`config.mk`:
```
export PLATFORM = asap7
export DESIGN_NAME = dmem_sched_flat
export DESIGN_NICKNAME = d
export VERILOG_FILES = /design/src/rtl/dmem_sched_pkg.sv /design/src/rtl/dmem_sched_if.sv /design/src/rtl/dmem_sched_slot.sv /design/src/rtl/dmem_sched.sv /design/src/flat_wrapper.sv
export SDC_FILE = /design/constraint.sdc
export NUM_CORES = 1
export LEC_CHECK = 0
export BUFFER_PORTS_ARGS = -buffer_cell BUFx2_ASAP7_75t_R
export CORE_AREA = 1 1 15 20.7
export CORNER = BC
export CTS_CLUSTER_SIZE = 28
export DETAILED_ROUTE_END_ITERATION = 16
export DIE_AREA = 0 0 16 21.7
export GPL_ROUTABILITY_DRIVEN = 0
export PLACE_DENSITY_LB_ADDON = 0.1
export SLEW_MARGIN = 20
export SYNTH_ARGS = -nofsm -noshare
export SYNTH_HDL_FRONTEND = slang
export SYNTH_SLANG_ARGS = --single-unit
```
`constraint.sdc`:
```
# times in ps, capacitances in fF
create_clock -name clk -period 550 [get_ports clk]
set_input_delay 55 -clock clk [delete_from_list [all_inputs] [get_ports clk]]
set_output_delay 55 -clock clk [all_outputs]
set_load 1 [all_outputs]
```
`src/rtl/dmem_sched_pkg.sv`:
```
// Shared types for the data-memory scheduler: lane op codes, FSM states and
// the per-slot control fields.
package dmem_sched_pkg;

    localparam int RD_W = 5;

    typedef enum logic [1:0] {
        OP_NONE = 2'b00,
        OP_LW   = 2'b01,
        OP_SW   = 2'b10,
        OP_RSV  = 2'b11
    } op_e;

    typedef enum logic [2:0] {
        S_IDLE,
        S_ISSUE0,
        S_ISSUE1,
        S_WAIT0,
        S_WAIT1
    } state_e;

    typedef struct packed {
        op_e             op;
        logic [RD_W-1:0] rd;
    } slot_t;

    // Reserved encoding behaves exactly like an empty lane.
    function automatic logic op_active(input op_e op);
        return (op == OP_LW) || (op == OP_SW);
    endfunction

endpackage

```
`src/rtl/dmem_sched_if.sv`:
```
// Issue-bundle, memory-port and writeback signals of the scheduler.
// The slave modport is the scheduler's view; master is the core + RAM side.
interface dmem_sched_if #(
    parameter int AW = 12,
    parameter int DW = 32
);
    logic          bundle_valid;
    logic          bundle_ready;
    logic [1:0]    l0_op;
    logic [1:0]    l1_op;
    logic [31:0]   l0_addr;
    logic [31:0]   l1_addr;
    logic [DW-1:0] l0_wdata;
    logic [DW-1:0] l1_wdata;
    logic [4:0]    l0_rd;
    logic [4:0]    l1_rd;
    logic          flush;

    logic          mem_en;
    logic          mem_we;
    logic [AW-1:0] mem_addr;
    logic [DW-1:0] mem_wdata;
    logic [DW-1:0] mem_rdata;

    logic          wb_valid;
    logic [4:0]    wb_rd;
    logic [DW-1:0] wb_data;
    logic          busy;

    modport slave (
        input  bundle_valid, l0_op, l1_op, l0_addr, l1_addr,
               l0_wdata, l1_wdata, l0_rd, l1_rd, flush, mem_rdata,
        output bundle_ready, mem_en, mem_we, mem_addr, mem_wdata,
               wb_valid, wb_rd, wb_data, busy
    );

    modport master (
        output bundle_valid, l0_op, l1_op, l0_addr, l1_addr,
               l0_wdata, l1_wdata, l0_rd, l1_rd, flush, mem_rdata,
        input  bundle_ready, mem_en, mem_we, mem_addr, mem_wdata,
               wb_valid, wb_rd, wb_data, busy
    );

endinterface

```
`src/rtl/dmem_sched_slot.sv`:
```
// One lane slot: holds op, truncated word address, store data and load rd.
// Clear wins over load so a flush coinciding with accept drops the lane.
module dmem_slot
    import dmem_sched_pkg::*;
#(
    parameter int AW = 12,
    parameter int DW = 32
) (
    input  logic          clk,
    input  logic          rst,
    input  logic          i_load,
    input  logic          i_clear,
    input  slot_t         i_slot,
    input  logic [AW-1:0] i_addr,
    input  logic [DW-1:0] i_wdata,
    output slot_t         o_slot,
    output logic [AW-1:0] o_addr,
    output logic [DW-1:0] o_wdata
);
    slot_t         r_slot;
    logic [AW-1:0] r_addr;
    logic [DW-1:0] r_wdata;

    // NOTE: non-blocking assignments so every flop samples pre-edge values.
    always_ff @(posedge clk or negedge rst) begin
        if (!rst) begin
            r_slot  <= '0;
            r_addr  <= '0;
            r_wdata <= '0;
        end else if (i_clear) begin
            r_slot  <= '0;
            r_addr  <= '0;
            r_wdata <= '0;
        end else if (i_load) begin
            r_slot  <= i_slot;
            r_addr  <= i_addr;
            r_wdata <= i_wdata;
        end
    end

    assign o_slot  = r_slot;
    assign o_addr  = r_addr;
    assign o_wdata = r_wdata;

endmodule

```
`src/rtl/dmem_sched.sv`:
```
// Serializes a two-lane lw/sw bundle onto the single-port dmem, lane0 first,
// returning load data on one writeback port and stalling decode while busy.
module dmem_sched
    import dmem_sched_pkg::*;
#(
    parameter int AW      = 12,
    parameter int DW      = 32,
    parameter int MEM_LAT = 1
) (
    input logic         clk,
    input logic         rst,
    dmem_sched_if.slave bus
);
    localparam int CW = $clog2(MEM_LAT + 1);

    state_e          r_state;
    logic [CW-1:0]   r_cnt;
    logic            r_wb_valid;
    logic [RD_W-1:0] r_wb_rd;
    logic [DW-1:0]   r_wb_data;

    slot_t           w_l0, w_l1, w_s0, w_s1, w_cur;
    logic [AW-1:0]   w_s0_addr, w_s1_addr;
    logic [DW-1:0]   w_s0_wdata, w_s1_wdata;
    logic            w_idle, w_accept, w_on_s1, w_issue, w_s1_live, w_s1_clear;

    assign w_idle     = (r_state == S_IDLE);
    assign w_accept   = w_idle && bus.bundle_valid;
    assign w_on_s1    = (r_state == S_ISSUE1) || (r_state == S_WAIT1);
    assign w_issue    = (r_state == S_ISSUE0) || (r_state == S_ISSUE1);
    assign w_l0       = '{op: op_e'(bus.l0_op), rd: bus.l0_rd};
    assign w_l1       = '{op: op_e'(bus.l1_op), rd: bus.l1_rd};
    assign w_cur      = w_on_s1 ? w_s1 : w_s0;
    // Flush only reaches slot1 while it has not been strobed yet.
    assign w_s1_live  = op_active(w_s1.op) && !bus.flush;
    assign w_s1_clear = bus.flush && !w_on_s1;

    dmem_slot #(.AW(AW), .DW(DW)) u_slot0 (
        .clk     (clk),
        .rst     (rst),
        .i_load  (w_accept),
        .i_clear (1'b0),
        .i_slot  (w_l0),
        .i_addr  (bus.l0_addr[AW-1:0]),
        .i_wdata (bus.l0_wdata),
        .o_slot  (w_s0),
        .o_addr  (w_s0_addr),
        .o_wdata (w_s0_wdata)
    );

    dmem_slot #(.AW(AW), .DW(DW)) u_slot1 (
        .clk     (clk),
        .rst     (rst),
        .i_load  (w_accept),
        .i_clear (w_s1_clear),
        .i_slot  (w_l1),
        .i_addr  (bus.l1_addr[AW-1:0]),
        .i_wdata (bus.l1_wdata),
        .o_slot  (w_s1),
        .o_addr  (w_s1_addr),
        .o_wdata (w_s1_wdata)
    );

    always_ff @(posedge clk or negedge rst) begin
        if (!rst) begin
            r_state    <= S_IDLE;
            r_cnt      <= '0;
            r_wb_valid <= 1'b0;
            r_wb_rd    <= '0;
            r_wb_data  <= '0;
        end else begin
            r_wb_valid <= 1'b0;
            case (r_state)
                S_IDLE: begin
                    if (w_accept) begin
                        if (op_active(w_l0.op))                   r_state <= S_ISSUE0;
                        else if (op_active(w_l1.op) && !bus.flush) r_state <= S_ISSUE1;
                    end
                end
                S_ISSUE0, S_ISSUE1: begin
                    if (w_cur.op == OP_LW) begin
                        r_state <= (r_state == S_ISSUE0) ? S_WAIT0 : S_WAIT1;
                        r_cnt   <= CW'(MEM_LAT);
                    end else if (r_state == S_ISSUE0 && w_s1_live) begin
                        r_state <= S_ISSUE1;
                    end else begin
                        r_state <= S_IDLE;
                    end
                end
                S_WAIT0, S_WAIT1: begin
                    // Count runs L..1 while data is in flight; the cycle at 0 is the wb pulse.
                    if (r_cnt != '0) begin
                        r_cnt <= r_cnt - CW'(1);
                        if (r_cnt == CW'(1)) begin
                            r_wb_data  <= bus.mem_rdata;
                            r_wb_rd    <= w_cur.rd;
                            r_wb_valid <= (w_cur.rd != '0);
                        end
                    end else if (r_state == S_WAIT0 && w_s1_live) begin
                        r_state <= S_ISSUE1;
                    end else begin
                        r_state <= S_IDLE;
                    end
                end
                default: r_state <= S_IDLE;
            endcase
        end
    end

    assign bus.bundle_ready = w_idle;
    assign bus.busy         = !w_idle;
    assign bus.mem_en       = w_issue;
    assign bus.mem_we       = w_issue && (w_cur.op == OP_SW);
    assign bus.mem_addr     = w_on_s1 ? w_s1_addr : w_s0_addr;
    assign bus.mem_wdata    = w_on_s1 ? w_s1_wdata : w_s0_wdata;
    assign bus.wb_valid     = r_wb_valid;
    assign bus.wb_rd        = r_wb_rd;
    assign bus.wb_data      = r_wb_data;

endmodule

```
`src/flat_wrapper.sv`:
```
// flat-port wrapper written by rule: the top's interface ports become plain ports
module dmem_sched_flat import dmem_sched_pkg::*;
#(
    parameter int AW      = 12,
    parameter int DW      = 32,
    parameter int MEM_LAT = 1
)
  (clk, rst, bus_bundle_valid, bus_l0_op, bus_l1_op, bus_l0_addr, bus_l1_addr, bus_l0_wdata, bus_l1_wdata, bus_l0_rd, bus_l1_rd, bus_flush, bus_mem_rdata, bus_bundle_ready, bus_mem_en, bus_mem_we, bus_mem_addr, bus_mem_wdata, bus_wb_valid, bus_wb_rd, bus_wb_data, bus_busy);
  dmem_sched_if #(.AW(AW), .DW(DW)) bus_i ();
  input logic clk;
  input logic rst;
  input wire logic [$bits(bus_i.bundle_valid)-1:0] bus_bundle_valid;
  input wire logic [$bits(bus_i.l0_op)-1:0] bus_l0_op;
  input wire logic [$bits(bus_i.l1_op)-1:0] bus_l1_op;
  input wire logic [$bits(bus_i.l0_addr)-1:0] bus_l0_addr;
  input wire logic [$bits(bus_i.l1_addr)-1:0] bus_l1_addr;
  input wire logic [$bits(bus_i.l0_wdata)-1:0] bus_l0_wdata;
  input wire logic [$bits(bus_i.l1_wdata)-1:0] bus_l1_wdata;
  input wire logic [$bits(bus_i.l0_rd)-1:0] bus_l0_rd;
  input wire logic [$bits(bus_i.l1_rd)-1:0] bus_l1_rd;
  input wire logic [$bits(bus_i.flush)-1:0] bus_flush;
  input wire logic [$bits(bus_i.mem_rdata)-1:0] bus_mem_rdata;
  output wire logic [$bits(bus_i.bundle_ready)-1:0] bus_bundle_ready;
  output wire logic [$bits(bus_i.mem_en)-1:0] bus_mem_en;
  output wire logic [$bits(bus_i.mem_we)-1:0] bus_mem_we;
  output wire logic [$bits(bus_i.mem_addr)-1:0] bus_mem_addr;
  output wire logic [$bits(bus_i.mem_wdata)-1:0] bus_mem_wdata;
  output wire logic [$bits(bus_i.wb_valid)-1:0] bus_wb_valid;
  output wire logic [$bits(bus_i.wb_rd)-1:0] bus_wb_rd;
  output wire logic [$bits(bus_i.wb_data)-1:0] bus_wb_data;
  output wire logic [$bits(bus_i.busy)-1:0] bus_busy;
  assign bus_i.bundle_valid = bus_bundle_valid;
  assign bus_i.l0_op = bus_l0_op;
  assign bus_i.l1_op = bus_l1_op;
  assign bus_i.l0_addr = bus_l0_addr;
  assign bus_i.l1_addr = bus_l1_addr;
  assign bus_i.l0_wdata = bus_l0_wdata;
  assign bus_i.l1_wdata = bus_l1_wdata;
  assign bus_i.l0_rd = bus_l0_rd;
  assign bus_i.l1_rd = bus_l1_rd;
  assign bus_i.flush = bus_flush;
  assign bus_i.mem_rdata = bus_mem_rdata;
  assign bus_bundle_ready = bus_i.bundle_ready;
  assign bus_mem_en = bus_i.mem_en;
  assign bus_mem_we = bus_i.mem_we;
  assign bus_mem_addr = bus_i.mem_addr;
  assign bus_mem_wdata = bus_i.mem_wdata;
  assign bus_wb_valid = bus_i.wb_valid;
  assign bus_wb_rd = bus_i.wb_rd;
  assign bus_wb_data = bus_i.wb_data;
  assign bus_busy = bus_i.busy;
  dmem_sched #(.AW(AW), .DW(DW), .MEM_LAT(MEM_LAT)) u_core (.clk(clk), .rst(rst), .bus(bus_i));
endmodule
```
# Yosys cells after proc, flatten, opt, wreduce, memory -nomap -nowiden
# Cells that the tools add are included.
# Widths: inputs -> output; s select.
op_classes:
  n_eq_ne: 16
  reduce_logical: 24
  n_mux: 23
  n_addsub: 1
ops:
  columns: ["cell", "n"]
  rows:
  - ["$mux 32", 3]
  - ["$mux 12", 3]
  - ["$mux 7", 3]
  - ["$mux 3", 6]
  - ["$pmux 3 s3", 1]
  - ["$eq 2x1->1 const B", 4]
  - ["$eq 2x2->1 const B", 4]
  - ["$logic_and 1x1->1", 7]
  - ["$eq 3x2->1 const B", 2]
  - ["$logic_or 1x1->1", 5]
  - ["$reduce_bool 5->1", 1]
  - ["$mux 1", 4]
  - ["$mux 2", 2]
  - ["$ne 2x2->1 const B", 2]
  - ["$reduce_and 2->1", 2]
  - ["$reduce_bool 2->1", 2]
  - ["$reduce_or 2->1", 2]
  - ["$eq 3x1->1 const B", 1]
  - ["$eq 3x3->1 const B", 1]
  - ["$logic_not 1->1", 3]
  - ["$logic_not 3->1", 1]
  - ["$ne 3x3->1 const B", 1]
  - ["$reduce_and 3->1", 1]
  - ["$ne 2x1->1 const B", 1]
  - ["2 further kinds", 2]
word_totals:
  regBits: 144
  wordCells: 77
  inputBits: 178
  output_inout_bits: 86

# Depth between registers and ports, before layout
# Gate-level depths: netlist of run 1.
depth:
  ltp_word: 7
  depth_mapped: 8
  depth_no_buf: 5

# Modules after synthesis
# Synthesis of run 1 repeated with hierarchy kept, for this count alone.
hier_totals:
  hier_cells: 877
  hier_area_um2: 119.162
modules_own_cells:
  columns: ["module", "cells_per_inst", "instances", "area_each_um2", "seq_area_each_um2"]
  rows:
  - ["dmem_slot", 273, 2, 38.929, 19.333]
  - ["dmem_sched", 331, 1, 41.305, 15.921]

# Least setup slack after synthesis of run 1
# No wires, ideal clock.
synth_timing:
  path_kind: "register to output"
  startpoint: "register u_core.r_state[1]"
  endpoint: "output port bus_mem_addr[10]"
  stages_incl_launch_ff: 7
  t_arrival_ps: 165.9
  path_slack_ps: 329.1
  t_required_ps: 495.0
  path_buffers: 3
  cell_sequence: "DFFASRHQNx1 -> BUFx6f -> XOR2x2 -> BUFx2 -> BUFx2 -> AND3x1 -> AOI21x1"
synth_via:
  elab_chain_len: 3
  elab_cells_between_ends: 4
  cone_classes: "2 x eq/ne; 1 x mux; 1 x reduce/logical"
synth_lines:
  columns: ["item", "line", "rtl"]
  rows:
  - ["start: declaration", "dmem_sched.sv:16", "state_e r_state;"]
  - ["start signal: assignment", "dmem_sched.sv:82", "r_state <= (r_state == S_ISSUE0) ? S_WAIT0 : S_WAIT1;"]
  - ["$eq 3x2->1 or $eq 3x3->1 (tied branches)", "dmem_sched.sv:29", "assign w_on_s1 = (r_state == S_ISSUE1) || (r_state == S_WAIT1);"]
  - ["$logic_or 1x1->1 *", "dmem_sched.sv:29", null]
  - ["$mux 12 *", "dmem_sched.sv:114", "assign bus.mem_addr = w_on_s1 ? w_s1_addr : w_s0_addr;"]
  - ["end: declaration", "flat_wrapper.sv:26", "output wire logic [$bits(bus_i.mem_addr)-1:0] bus_mem_addr;"]
# Mark *: on every way between the ends. The rest lies on a longest branch, timed or not.

# Worst setup path after layout of run 1
layout_timing:
  startpoint: "register u_core.r_state[1]"
  endpoint: "output port bus_mem_we"
layout_via:
  elab_chain_len: 5
  elab_cells_between_ends: 8
  cone_classes: "4 x eq/ne; 1 x mux; 3 x reduce/logical"
layout_lines:
  columns: ["item", "line", "rtl"]
  rows:
  - ["$eq 3x2->1 or $eq 3x3->1 (tied branches)", "dmem_sched.sv:29, dmem_sched.sv:30", null]
  - ["$logic_or 1x1->1", "dmem_sched.sv:29", null]
  - ["$mux 7", "dmem_sched.sv:33", "assign w_cur = w_on_s1 ? w_s1 : w_s0;"]
  - ["$eq 2x2->1", "dmem_sched.sv:113", "assign bus.mem_we = w_issue && (w_cur.op == OP_SW);"]
  - ["$logic_and 1x1->1 *", "dmem_sched.sv:113", null]
  - ["end: declaration", "flat_wrapper.sv:25", "output wire logic [$bits(bus_i.mem_we)-1:0] bus_mem_we;"]
# Marks and branches as above.

==> results of run 1 <==
final cells by class:
class	count	area [um^2]
Multi-Input combinational cell	415	40.2
Fill cell	1469	139
Tap cell	144	4.20
Tie cell	144	6.30
Clock inverter	2	0.160
Inverter	51	2.23
Clock buffer	27	5.25
Timing Repair Buffer	254	19.3
Sequential cell	144	54.6
through the flow:
| step | setup slack [ps] | total power (W) | hold slack [ps] | util [%] | instance area (um^2) |
|---|---|---|---|---|---|
| floorplan | 329 | 0.00171 | 38.1 | - | 108 |
| global placement | 200 | 0.00200 | 47.8 | 46.0 | 125 |
| detailed placement | 198 | 0.00200 | 47.6 | 46.0 | 125 |
| CTS | 137 | 0.00242 | 0.834 | 48.0 | 130 |
| global route | 119 | 0.00251 | 0.0214 | 48.8 | 132 |
| finish | 141 | 0.00241 | 2.85 | 48.8 | 132 |
Yosys cell counts:
cell type                instances  area share, %
AND2x4_ASAP7_75t_R               1           0.14
NAND2x1_ASAP7_75t_R             52            4.5
BUFx2_ASAP7_75t_R               34            2.4
TIEHIx1_ASAP7_75t_R              1          0.043
AO21x1_ASAP7_75t_R              91            7.8
OA211x2_ASAP7_75t_R             52            6.0
OR2x2_ASAP7_75t_R                1          0.086
XOR2x2_ASAP7_75t_R               3           0.47
OA21x2_ASAP7_75t_R               7           0.70
AND5x1_ASAP7_75t_R               3           0.34
AOI21x1_ASAP7_75t_R             49            5.6
DFFASRHQNx1_ASAP7_75t_R        144             54
AOI22x1_ASAP7_75t_R              1           0.14
INVx1_ASAP7_75t_R               51            2.2
AND2x2_ASAP7_75t_R               3           0.26
BUFx6f_ASAP7_75t_R               6           0.86
AND3x1_ASAP7_75t_R              54            4.6
BUFx3_ASAP7_75t_R               14            1.2
NOR2x1_ASAP7_75t_R              87            7.5
NAND2x2_ASAP7_75t_R              1           0.14
AND4x1_ASAP7_75t_R               2           0.20
OR3x1_ASAP7_75t_R                3           0.26
OA222x2_ASAP7_75t_R              1           0.17
AO32x1_ASAP7_75t_R               1           0.11
OAI21x1_ASAP7_75t_R              1           0.11
XNOR2x2_ASAP7_75t_R              2           0.32
layer usage:
metal / GRT usage, % / routed length, um / vias to the layer above / part of all wire (%)
M6: 0 / 0 / 0 / 0
M3: 15.2 / 1080 / 395 / 45
M4: 3.89 / 219 / 116 / 9.1
M2: 18.5 / 945 / 4061 / 39
M1: - / - / 2808 / -
M7: 0 / 0 / - / 0
M5: 4.43 / 151 / 0 / 6.3
how the worst max path moves through the flow:
stage                                                 endpoint                     startpoint  cells past startpoint
final                                               bus_mem_we  u_core.r_state[1]$_DFFE_PN0P_                      6
after CTS                                           bus_mem_we  u_core.r_state[1]$_DFFE_PN0P_                      6
after detailed placement  u_core.u_slot1.o_addr[7]$_DFFE_PN0P_  u_core.r_state[0]$_DFFE_PN0P_                      5
after floorplan                               bus_mem_addr[10]  u_core.r_state[1]$_DFFE_PN0P_                      6
after global placement    u_core.u_slot1.o_addr[2]$_DFFE_PN0P_  u_core.r_state[0]$_DFFE_PN0P_                      5
after global routing                                bus_mem_we  u_core.r_state[1]$_DFFE_PN0P_                      6
critical path: cells and delay by family (launching register included):
kind	cells	cell delay, ps
flip-flops	1	71
buffers and inverters	2	58
AND/OR/NAND/NOR	2	38
XOR/XNOR	1	98
AO/OA/AOI/OAI	1	17
power groups by stage:
stage | clock network (W) | registers, W | logic (W)
global placement | 0 | 0.000825 | 0.00117
detailed placement | 0 | 0.000826 | 0.00117
floorplan | 0 | 0.000793 | 0.000913
CTS | 0.000423 | 0.000819 | 0.00118
global route | 0.000436 | 0.000830 | 0.00124
finish | 0.000416 | 0.000816 | 0.00117
timing repair:
item,in CTS,in global routing
hold buffers,0,23
setup buffers,0,0
hold endpoints to repair,0,29
sequential cells by signal, summed over array words and instances (netlist names), 5 cells and up:
name,count
u_core.bus.wb_data,32
u_core.bus.wb_rd,5
u_core.u_slot0.o_addr,12
u_core.u_slot0.o_slot,7
u_core.u_slot0.o_wdata,32
u_core.u_slot1.o_addr,12
u_core.u_slot1.o_slot,7
u_core.u_slot1.o_wdata,32
kinds of logic (layout without fill, tap and decap cells):
group           Yosys count  count (layout)  share of synthesized area, %
other cells               1             144                        0.0431
xor+xnor                  5               5                         0.789
flops                   144             144                          53.7
compound gates          203             203                          20.7
buf+inv                 105             334                          6.70
simple gates            207             207                          18.1
==> metrics, run 1 <==
Post-Layout Cell Count=around 1200; most frequent cells in the layout=BUFx2_ASAP7_75t_R, DFFASRHQNx1_ASAP7_75t_R, TIEHIx1_ASAP7_75t_R, AO21x1_ASAP7_75t_R, NOR2x1_ASAP7_75t_R; part of the total power dissipated in sequential elements=between 30% and 40%; number of instances resized during post-cts repair=0; length of the first detailed-routing pass in iterations=4; count of boundary I/O pins=~260; Final Critical Period=409 ps; end point of the most critical hold path=u_core.u_slot0.o_wdata[18]$_DFFE_PN0P_; Inserted Clock Buffers=17; maximum fanout encountered on the critical timing path=52; first-iteration detailed-routing DRC count=about 130; detailed-route DRC error count=0; combinational power share=about half; All-Layer GR Usage=roughly 8.4%; worst-case headroom to the max-slew limit=around a third; Slowest cell on crit path=XOR2x2_ASAP7_75t_R; r2r setup slk=167 ps; share of post-route cells with drive strength above 1=approximately a third; critical path launch point type=flip-flop; number of violations of the max-capacitance limit=0; Post-Route Skew=around 3.1 ps; DIE HEIGHT=roughly 22 um; arrival time of data at the critical path endpoint=roughly 350 ps; delay of the slowest critical-path stage=between 90 and 100 ps; sink count of the clock tree=approximately 140; DP Cell Count=between 1000 and 1500; fin nets=1205; grt total ovfl=0; startpoint of the lowest-slack register-to-register path=u_core.r_state[0]$_DFFE_PN0P_; crit path cell chain=XOR2x2 > NAND2x2 > BUFx3 > AND3x1 > OA21x2 > BUFx2; per-instance average area after synthesis=0.153 um^2; Initial Utilization=a little under two fifths; area grow syn2layout=30.2%; worst flop-to-flop path endpoint=u_core.u_slot1.o_addr[9]$_DFFE_PN0P_; peak supply drop=between 3 and 4 mV; reg2reg path depth=5; core area=271 um^2; setup repair after global routing missed its margin=false; HP Class=input pin to flip-flop; floorplan die width=between 15 and 20 um; Worst Max-Slew Pin Slew=218 ps; required time of the critical path=between 400 and 500 ps; flip-flop and latch count after synthesis=144; Cells on Worst Hold Path=2; wire length of the first global-routing pass=about 3.7 mm; worst-case clock buffer depth=2; Row Count=72; Switching Fraction=a little over a third; share of total power in the clock network=between 10% and 20%; H-tree lvl count=4; number of standard cells after synthesis=between 600 and 700; Netlist Area Pre-Place=102 um^2; reported leakage power=roughly 59 nW; path type of the worst setup path=flip-flop to output pin; Post-DRT Antenna Nets=0; result of the run=completed; setup TNS=0 ps; post-synth cell types=26; Final setup violation count=0; Clk Latency, worst-skew pair=a little over 60 ps; highest clock rate=2440 MHz; final antenna diode count=0; Die Footprint=~350 um^2; sequential share of the synthesized area=between 50% and 60%; internal power contribution=around 0.0015 W; power density cells=approximately 18000 nW/um^2; detailed-route wire length=approximately 2.4 mm; maximum number of pins on one net before global-route repair=97; WL per Instance=2.03 um; hold_sp=bus_l0_wdata[18]; YS warnings=1; Switch Pwr=roughly 0.00087 W; final count of pins violating max slew=0; Crit. End Element=output pin; clock edge transition at the registers on the reported setup and hold paths=around 13 ps; clock tree from TritonCTS=built; clock tree root driver cell=BUFx4_ASAP7_75t_R; most common cell after layout, fill and taps aside=BUFx2_ASAP7_75t_R; final count of hold timing violations=0; Avg Vias per Cell=approximately 6.2; number of global-route vias before repair=a little under 7000; IO buf count=between 200 and 250; total number of vias=~7400; estimated wirelength of the detail-placed design=approximately 1.6 mm; Tcrit/Tclk final=between 70% and 80%
Note: power is estimated with default switching activity, not from simulation.
==> run 2: changes to the inputs <==
clock period = 400 ps   (was 550 ps; I/O delays follow)
==> metrics, run 2 (synthesis gave the netlist of run 1 again) <==
path type of the worst setup path=flip-flop to output pin; most frequent cells in the layout=BUFx2_ASAP7_75t_R, DFFASRHQNx1_ASAP7_75t_R, TIEHIx1_ASAP7_75t_R, AO21x1_ASAP7_75t_R, NOR2x1_ASAP7_75t_R; All-Layer GR Usage=9.05% (+0.61 points); result of the run=completed; arrival time of data at the critical path endpoint=327 ps (-27 ps); worst-case headroom to the max-slew limit=43.0% (+11 points); detailed-route wire length=2.55 mm (+6.6%); H-tree lvl count=4 (unchanged); HP Class=input pin to flip-flop; Cells on Worst Hold Path=3 (+1); most common cell after layout, fill and taps aside=BUFx2_ASAP7_75t_R; M4 routed wirelength=208 um (-5.0%); Post-DRT Antenna Nets=0 (unchanged); Clk Latency, worst-skew pair=63 ps (about the same); reported leakage power=67.8 nW (+14%); number of violations of the max-capacitance limit=0 (unchanged); Final setup violation count=0 (unchanged); cell area after placement=125 um^2 (+0.47%); Final Critical Period=~370 ps; M3 wirelength from detailed routing=1.22 mm (+13%); DIE HEIGHT=21.7 um (unchanged); clock edge transition at the registers on the reported setup and hold paths=11 ps (-2 ps); peak supply drop=5.21 mV (+50%); worst-case clock buffer depth=2 (unchanged); Row Count=72 (unchanged); total number of vias=8294 (+12%); share of post-route cells with drive strength above 1=44.8% (+10 points); highest clock rate=2730 MHz; required time of the critical path=360 ps (-135 ps); core area=271 um^2 (unchanged); Filler Cell Count=1477 (+0.54%); startpoint of the lowest-slack register-to-register path=u_core.r_state[1]$_DFFE_PN0P_; worst hold-check slack=4.29 ps (+1.44 ps); Crit. End Element=output pin; setup ws final=33.4 ps (-108 ps); area grow syn2layout=43.9%; grt total ovfl=0 (unchanged); Finished Cell Area=146 um^2 (+11%); detailed-route DRC error count=0 (unchanged); Tcrit/Tclk final=between 90% and 100%; pre-CTS WS=98.3 ps (-99.4 ps); maximum fanout encountered on the critical timing path=23 (-56%); clock tree from TritonCTS=built; sink count of the clock tree=144 (unchanged); Final Util=54.0% (+5.1 points); length of the first detailed-routing pass in iterations=4 (unchanged); maximum number of pins on one net before global-route repair=97 (unchanged); final count of pins violating max slew=0 (unchanged); fin nets=1398 (+16%); wire length of the first global-routing pass=4.05 mm (+9.2%); count of boundary I/O pins=264 (unchanged); Post-Route Skew=2.94 ps (-0.184 ps); clock tree root driver cell=BUFx4_ASAP7_75t_R; critical path launch point type=flip-flop; Initial Utilization=37.5% (unchanged); final count of hold timing violations=0 (unchanged); setup repair after global routing missed its margin=false; M2 routed wirelength after detailed routing=1.01 mm (+6.3%); number of global-route vias before repair=8064 (+17%); hold_sp=bus_l0_addr[6]; number of instances resized during post-cts repair=0 (unchanged); Die Footprint=347 um^2 (unchanged); reg2reg path depth=4 (-1); setup TNS=0 ps (unchanged); first-iteration detailed-routing DRC count=154 (+17%); r2r setup slk=116 ps (-51 ps); end point of the most critical hold path=u_core.u_slot0.o_addr[6]$_DFFE_PN0P_; floorplan die width=16 um (unchanged); estimated wirelength of the detail-placed design=1.65 mm (+3.9%); final antenna diode count=0 (unchanged); Avg Vias per Cell=6.02 (-3.6%); Worst Max-Slew Pin Slew=183 ps (-35.3 ps); Inserted Clock Buffers=17 (unchanged); IO buf count=223 (unchanged); power density cells=22900 nW/um^2 (+26%); WL per Instance=1.85 um (-8.6%); worst flop-to-flop path endpoint=u_core.u_slot1.o_slot[0]$_DFFE_PN0P_
run 2: area by class of cell:
cell class | count | area [um^2] | area share [%]
clock inverter | 6 | 0.481 | 0.329
multi-input combinational | 415 | 40.2 | 27.5
timing repair buffer | 447 | 33.2 | 22.7
clock buffer | 26 | 4.99 | 3.41
sequential | 144 | 54.6 | 37.3
tap | 144 | 4.20 | 2.87
tie | 144 | 6.30 | 4.31
inverter | 51 | 2.23 | 1.53
run 2: worst max path at each step:
stage | startpoint | endpoint | cells past startpoint
5_1_grt | u_core.r_state[1]$_DFFE_PN0P_ | bus_mem_wdata[6] | 5
2_1_floorplan | u_core.r_state[1]$_DFFE_PN0P_ | bus_mem_addr[10] | 6
6_report | u_core.r_state[1]$_DFFE_PN0P_ | bus_mem_wdata[6] | 5
3_3_place_gp | u_core.r_state[1]$_DFFE_PN0P_ | bus_mem_wdata[6] | 5
4_1_cts | u_core.r_state[1]$_DFFE_PN0P_ | bus_mem_wdata[6] | 5
3_5_place_dp | u_core.r_state[1]$_DFFE_PN0P_ | bus_mem_wdata[6] | 5
run 2: stage by stage:
stage / cells / power [W]
floorplan: 808 / 0.00235
global placement: 1131 / 0.00274
detailed placement: 1131 / 0.00274
CTS: 1360 / 0.00337
global route: 1377 / 0.00349
finish: 1377 / 0.00335
run 2: layer usage:
metal | part of all wire [%] | vias up | GRT usage [%]
M5 | 4.6 | 0 | 3.69
M7 | 0 | - | 0
M2 | 39 | 4541 | 19.8
M6 | 0 | 0 | 0
M1 | - | 3197 | -
M4 | 8.1 | 111 | 3.37
M3 | 48 | 445 | 17.7
run 2: timing repair:
action	CTS	global route
endpoints found under the hold margin	134	19
setup endpoints to repair	0	0
setup buffers	0	0
hold buffers	197	17
run 2: critical path, cell delays in order, from the launching register on:
cell and delay [ps]:
DFFASRHQNx1_ASAP7_75t_R 71, XOR2x2_ASAP7_75t_R 63, NAND2x2_ASAP7_75t_R 47, BUFx3_ASAP7_75t_R 41, AOI21x1_ASAP7_75t_R 13, BUFx2_ASAP7_75t_R 15
run 2: power breakdown:
group,switching [W],total (W),internal [W]
Combinational,0.000799,0.00167,0.000869
Sequential,0.000213,0.00110,0.000892
Clock,0.000218,0.000572,0.000354
